--- config.mk ---
export PLATFORM = ihp-sg13g2
export DESIGN_NAME = addr_mode_decoder
export DESIGN_NICKNAME = d
export VERILOG_FILES = /design/src/rtl/addr_mode_decoder.sv
export SDC_FILE = /design/constraint.sdc
export NUM_CORES = 1
export LEC_CHECK = 0
export BUFFER_PORTS_ARGS = -buffer_cell sg13g2_buf_2
export CAP_MARGIN = 20
export CORE_ASPECT_RATIO = 1.4
export CORE_MARGIN = 20
export CORE_UTILIZATION = 57
export DETAILED_ROUTE_END_ITERATION = 8
export GPL_ROUTABILITY_DRIVEN = 0
export PLACE_DENSITY = 0.82
export SLEW_MARGIN = 15
export SYNTH_ARGS = -nofsm -noshare
export SYNTH_HDL_FRONTEND = slang
export SYNTH_SLANG_ARGS = --single-unit
--- constraint.sdc ---
create_clock -name clk -period 2.1 [get_ports clk]
set_input_delay 0.42 -clock clk [delete_from_list [all_inputs] [get_ports clk]]
set_output_delay 0.42 -clock clk [all_outputs]
set_load 0.05 [all_outputs]
--- src/rtl/addr_mode_decoder.sv ---
// addr_mode_decoder: 6502 opcode/operand collector with one-hot addressing-mode flags; optional ILLEGAL_TRAP_EN halts on cc=11 opcodes.
module addr_mode_decoder #(
  parameter logic [7:0] RESET_INSTR = 8'h00
) (
  input  logic        clk,
  input  logic        rst,
  input  logic        flush,
  input  logic        in_valid,
  input  logic [7:0]  in_data,
  output logic        in_ready,
  output logic [7:0]  instruction,
  output logic [15:0] operand,
  output logic [1:0]  num_bytes,
  output logic        newinst,
  output logic        immediate,
  output logic        absolute,
  output logic        zpg_absolute,
  output logic        implied,
  output logic        accumulator,
  output logic        abs_indexed_x,
  output logic        abs_indexed_y,
  output logic        zpg_indexed_x,
  output logic        zpg_indexed_y,
  output logic        indirect,
  output logic        indirect_x,
  output logic        indirect_y,
  output logic        relative
`ifdef ILLEGAL_TRAP_EN
  ,
  output logic        illegal
`endif
);
  typedef enum logic [1:0] {S_OPCODE, S_OP_LO, S_OP_HI, S_EMIT} state_t;
  localparam logic [12:0] IMM = 13'h0001, ABS = 13'h0002, ZPG = 13'h0004, IMP = 13'h0008,
                          ACC = 13'h0010, ABX = 13'h0020, ABY = 13'h0040, ZPX = 13'h0080,
                          ZPY = 13'h0100, IND = 13'h0200, INX = 13'h0400, INY = 13'h0800,
                          REL = 13'h1000;
  localparam logic [12:0] ONE = IMM | ZPG | ZPX | ZPY | INX | INY | REL;
  localparam logic [12:0] TWO = ABS | ABX | ABY | IND;
  state_t state, state_n;
  logic [12:0] dm, mode_r, mode;
  logic [1:0] dc, cnt_r;
  logic [7:0] op_r, lo_r;
  logic [2:0] aaa, bbb;
  logic xfer, load, halt;
  assign aaa = in_data[7:5];
  assign bbb = in_data[4:2];
  always_comb begin
    dm = '0;
    case (in_data[1:0])
      2'b01:
        case (bbb)
          3'd0: dm = INX;
          3'd1: dm = ZPG;
          3'd2: dm = IMM;
          3'd3: dm = ABS;
          3'd4: dm = INY;
          3'd5: dm = ZPX;
          3'd6: dm = ABY;
          default: dm = ABX;
        endcase
      2'b10:
        case (bbb)
          3'd0: dm = IMM;
          3'd1: dm = ZPG;
          3'd2: dm = aaa[2] ? IMP : ACC;
          3'd3: dm = ABS;
          3'd5: dm = (aaa[2:1] == 2'b10) ? ZPY : ZPX;
          3'd7: dm = (aaa == 3'b101) ? ABY : ABX;
          default: dm = IMP;
        endcase
      2'b00:
        case (bbb)
          3'd0: dm = aaa[2] ? IMM : (aaa == 3'b001) ? ABS : IMP;
          3'd1: dm = ZPG;
          3'd3: dm = (aaa == 3'b011) ? IND : ABS;
          3'd4: dm = REL;
          3'd5: dm = ZPX;
          3'd7: dm = ABX;
          default: dm = IMP;
        endcase
      default: dm = '0;
    endcase
  end
  assign dc = |(dm & ONE) ? 2'd1 : |(dm & TWO) ? 2'd2 : 2'd0;
  assign in_ready = !flush && !halt && state != S_EMIT;
  assign newinst = state == S_EMIT && !flush;
  assign xfer = in_valid && in_ready;
  always_comb begin
    state_n = state;
    if (flush || state == S_EMIT) state_n = S_OPCODE;
    else if (xfer)
      state_n = (state == S_OPCODE) ? (dc != 2'd0 ? S_OP_LO : S_EMIT) :
                (state == S_OP_LO) ? (cnt_r == 2'd2 ? S_OP_HI : S_EMIT) : S_EMIT;
  end
  assign load = xfer && state_n == S_EMIT;
  always_ff @(posedge clk or posedge rst) begin
    if (rst) begin
      state <= S_OPCODE;
      op_r <= 8'h00;
      lo_r <= 8'h00;
      mode_r <= '0;
      cnt_r <= 2'd0;
      instruction <= RESET_INSTR;
      operand <= 16'h0000;
      num_bytes <= 2'd0;
      mode <= '0;
    end else begin
      state <= state_n;
      if (xfer && state == S_OPCODE) begin
        op_r <= in_data;
        mode_r <= dm;
        cnt_r <= dc;
      end
      if (xfer && state == S_OP_LO) lo_r <= in_data;
      // Outputs move only on the edge entering S_EMIT, merging the final byte in flight.
      if (load) begin
        instruction <= (state == S_OPCODE) ? in_data : op_r;
        mode <= (state == S_OPCODE) ? dm : mode_r;
        num_bytes <= (state == S_OPCODE) ? dc : cnt_r;
        operand <= (state == S_OP_HI) ? {in_data, lo_r} :
                   (state == S_OP_LO) ? {8'h00, in_data} : 16'h0000;
      end
    end
  end
`ifdef ILLEGAL_TRAP_EN
  always_ff @(posedge clk or posedge rst) begin
    if (rst) illegal <= 1'b0;
    else if (load && state == S_OPCODE && in_data[1:0] == 2'b11) illegal <= 1'b1;
  end
  assign halt = illegal;
`else
  assign halt = 1'b0;
`endif
  assign {relative, indirect_y, indirect_x, indirect, zpg_indexed_y, zpg_indexed_x,
          abs_indexed_y, abs_indexed_x, accumulator, implied, zpg_absolute, absolute,
          immediate} = mode;
endmodule

==> flow_summary.ini <==
[routing]
residual_drc_count = 0
wl_per_cell_microns = 25.6
num_vias = 2852
dr.first_iter.drc_count = 189
routed_wirelength_microns = 11600
drtPass1Iterations = 4
post_drt_via_cell_ratio = 6.30
route.antenna.remaining_nets = 0

[final_layout]
antenna-diode-count = 0
finalCoreUtilization_pct = 67.7
total_area_of_multi_input_combinational_cells_sq_um = 2230
finish.instance_area_sq_um = 7190
layout-drive-gt1-share_pct = 17.2
register_area_sq_um = 3530
areaGrowthSynthToFinish_pct = 15.2
fill_cells = 500
final_common_cell = dfrbpq_1
mostFrequentLayoutCells = dfrbpq_1, buf_2, o21ai_1
nets = 459

[critical_path]
critical_path.most_common_cell = buf_2
timing.critical_path.required_ns = 2.31
crit_path_end_kind = flop
worst_setup_path_startpoint = in_data[0]
reg2reg_start = state[0]
cp_num_buf_inv = 3
cp.depth = 9
endpoint = mode[8]
cp_max_fo = 8
regToRegEndpoint = instruction[7]
slowest_delay_ns = 0.22
critical_path_arrival_ns = 1.67
reg2reg_slack_ns = 0.72
critical_path.startpoint_type = input pin
critical_path_class = input pin to flop
worstPathCellList = buf_2, buf_2, nor2b_2, nand2_2, a221oi_1, nand4_1, a21oi_2, buf_1, o21ai_1
crit_path_top_delay_cell = nand4_1
critical_path.top_delay_family = compound AO/OA/AOI/OAI gates
depth_of_the_worst_register_to_register_path = 7

[timing]
maxClockFrequency_mhz = 683
drv_slew = 0
fanout_violations = 1
layout_min_cycle_time_ns = 1.46
period_share_pct = 69.7
setup-tns-final_ns = 0
final.setup_skew_ns = 0.00737
timing_hold_violations_final = 0
setup_viol = 0
relSlewSlack_pct = 87.8
worstMarginPinSlew_ns = 0.307
unrepaired_setup_endpoints_after_global_routing = false

[clocking]
cts_buffers = 17
cts_setup_buffers = 0
maximum_buffer_depth_of_the_clock_tree = 2
clk_pin_slew_ns = 0.03
cts_root_buf = buf_4
cts_num_sinks = 72
cts.repair.resized = 0
cts_tree = built
insertion_delay_ns = 0.34
htree_num_levels = 4
post_cts_hold_buffer_count = 0

[floorplanning]
rows = 32
die_area_sq_um = 21000
coreArea_sq_um = 10600
tapCellCount = 0
dieWidth_microns = 128
floorplan.initialDensity_pct = 58.8
pin_count = 53
die_y_microns = 164

[yosys]
synth-warning-count = 1
synth_area_per_cell_sq_um = 17.6
postSynthRegisterBits = 72
netlist_area_sq_um = 6240
syn-num-nets = 367
netlist-cell-type-count = 30
postSynthCellCount = 355
seq_area_frac_synth_pct = 56.5

[global_routing]
global_route.usage.total_pct = 7.91
grt_max_degree = 17
grt_pass1_wl_microns = 18300
grt.overflow.total = 0
number_of_antenna_violations_at_the_first_check_in_global_routing = 0
grt_pass1_vias = 2820

[pwr]
pwr_density_cell_nw_per_um2 = 534
netSwitchingFraction_pct = 22.4
power_frac_clock_pct = 24.6
p_switching_uw = 859
report.power.total_uw = 3840
power.share.sequential_pct = 58.9
pwr-share-comb_pct = 16.5
vdd_ir_drop_max_v = 0.00490
static-leakage-power_uw = 0.257
internal_power_uw = 2980

[min_path]
worst_hold_path_type = input pin to flop
hold_depth = 2

[flow_run]
cap_viol_max_count = 0

[run_status]
run_status = complete, but fails checks
failing_checks = max-fanout violations

[placement]
dp_hpwl_microns = 8850
post_dp_cell_area_sq_um = 6760
port-buffer-count = 52
-- cell type report --
class                   instances  share of cell area (%)
clock buffers                  17                    5.45
clock inverters                 8                   0.605
inverters                      31                    2.35
multi-input cells             224                    31.0
flip-flops and latches         72                    49.0
repair buffers                101                    11.6
-- synth_stat cells --
| library cell | count | area (sq um) |
|---|---|---|
| nand2b_1 | 4 | 36.3 |
| nand2_1 | 43 | 312 |
| buf_2 | 2 | 18.1 |
| buf_8 | 5 | 118 |
| and4_1 | 1 | 14.5 |
| a21oi_2 | 1 | 14.5 |
| nor4_1 | 3 | 32.7 |
| nor3_1 | 6 | 54.4 |
| and2_1 | 1 | 9.07 |
| nand2_2 | 1 | 10.9 |
| nor2_2 | 2 | 21.8 |
| or2_1 | 2 | 18.1 |
| o21ai_1 | 48 | 435 |
| nor2b_1 | 6 | 54.4 |
| a221oi_1 | 1 | 14.5 |
| mux2_1 | 14 | 254 |
| buf_4 | 4 | 58.1 |
| nand4_1 | 7 | 76.2 |
| a21o_1 | 27 | 343 |
| inv_1 | 31 | 169 |
| a21oi_1 | 9 | 81.6 |
| buf_1 | 17 | 123 |
| and3_1 | 1 | 12.7 |
| a22oi_1 | 10 | 108 |
| nor2b_2 | 2 | 25.4 |
| nand3b_1 | 1 | 12.7 |
| dfrbpq_1 | 72 | 3530 |
| nor4_2 | 1 | 21.8 |
| nand3_1 | 14 | 127 |
| nor2_1 | 19 | 138 |
-- stage by stage --
stage | cells | setup WS (ns) | hold WS (ns)
finish | 453 | 0.636 | 0.258
global route | 453 | 0.528 | 0.232
CTS | 453 | 0.638 | 0.239
detailed placement | 428 | 0.285 | 0.276
global placement | 428 | 0.377 | 0.269
floorplan | 355 | 0.218 | 0.262
-- worst min-delay path by stage --
stage	startpoint	endpoint	slack, ns
2_1_floorplan	mode_r[0]	mode[0]	0.26
4_1_cts	flush	state[0]	0.24
3_5_place_dp	mode_r[10]	mode[10]	0.28
6_report	flush	state[0]	0.26
5_1_grt	flush	state[0]	0.23
3_3_place_gp	mode_r[5]	mode[5]	0.27
-- kinds of logic after synthesis --
group / after synthesis / share of synthesized area [%]
flip-flops: 72 / 56.5
AND/OR/NAND/NOR: 114 / 15.7
multiplexers: 14 / 4.07
AO/OA/AOI/OAI: 96 / 16.0
buffers and inverters: 59 / 7.79
-- power groups by stage --
stage / clock network (uW) / logic, uW / registers [uW]
2_1_floorplan: 0 / 247 / 2480
3_3_place_gp: 0 / 625 / 2270
3_5_place_dp: 0 / 636 / 2280
4_1_cts: 959 / 640 / 2260
5_1_grt: 1010 / 680 / 2280
6_report: 945 / 633 / 2260
-- state kept, by name, indices dropped and copies added, names as in the netlist --
register,cells
instruction,8
num_bytes,2
mode_r,13
mode,13
lo_r,8
state,2
op_r,8
cnt_r,2
operand,16
-- layer usage --
layer   track usage [%]  vias to the layer above  wire length (microns)
Metal5                0                        -                      0
Metal4           0.0895                        0                    503
Metal3             11.1                       97                   4650
Metal2             21.7                     1309                   6450
Metal1                -                     1446                      -
Note: power is estimated with default switching activity, not from simulation.
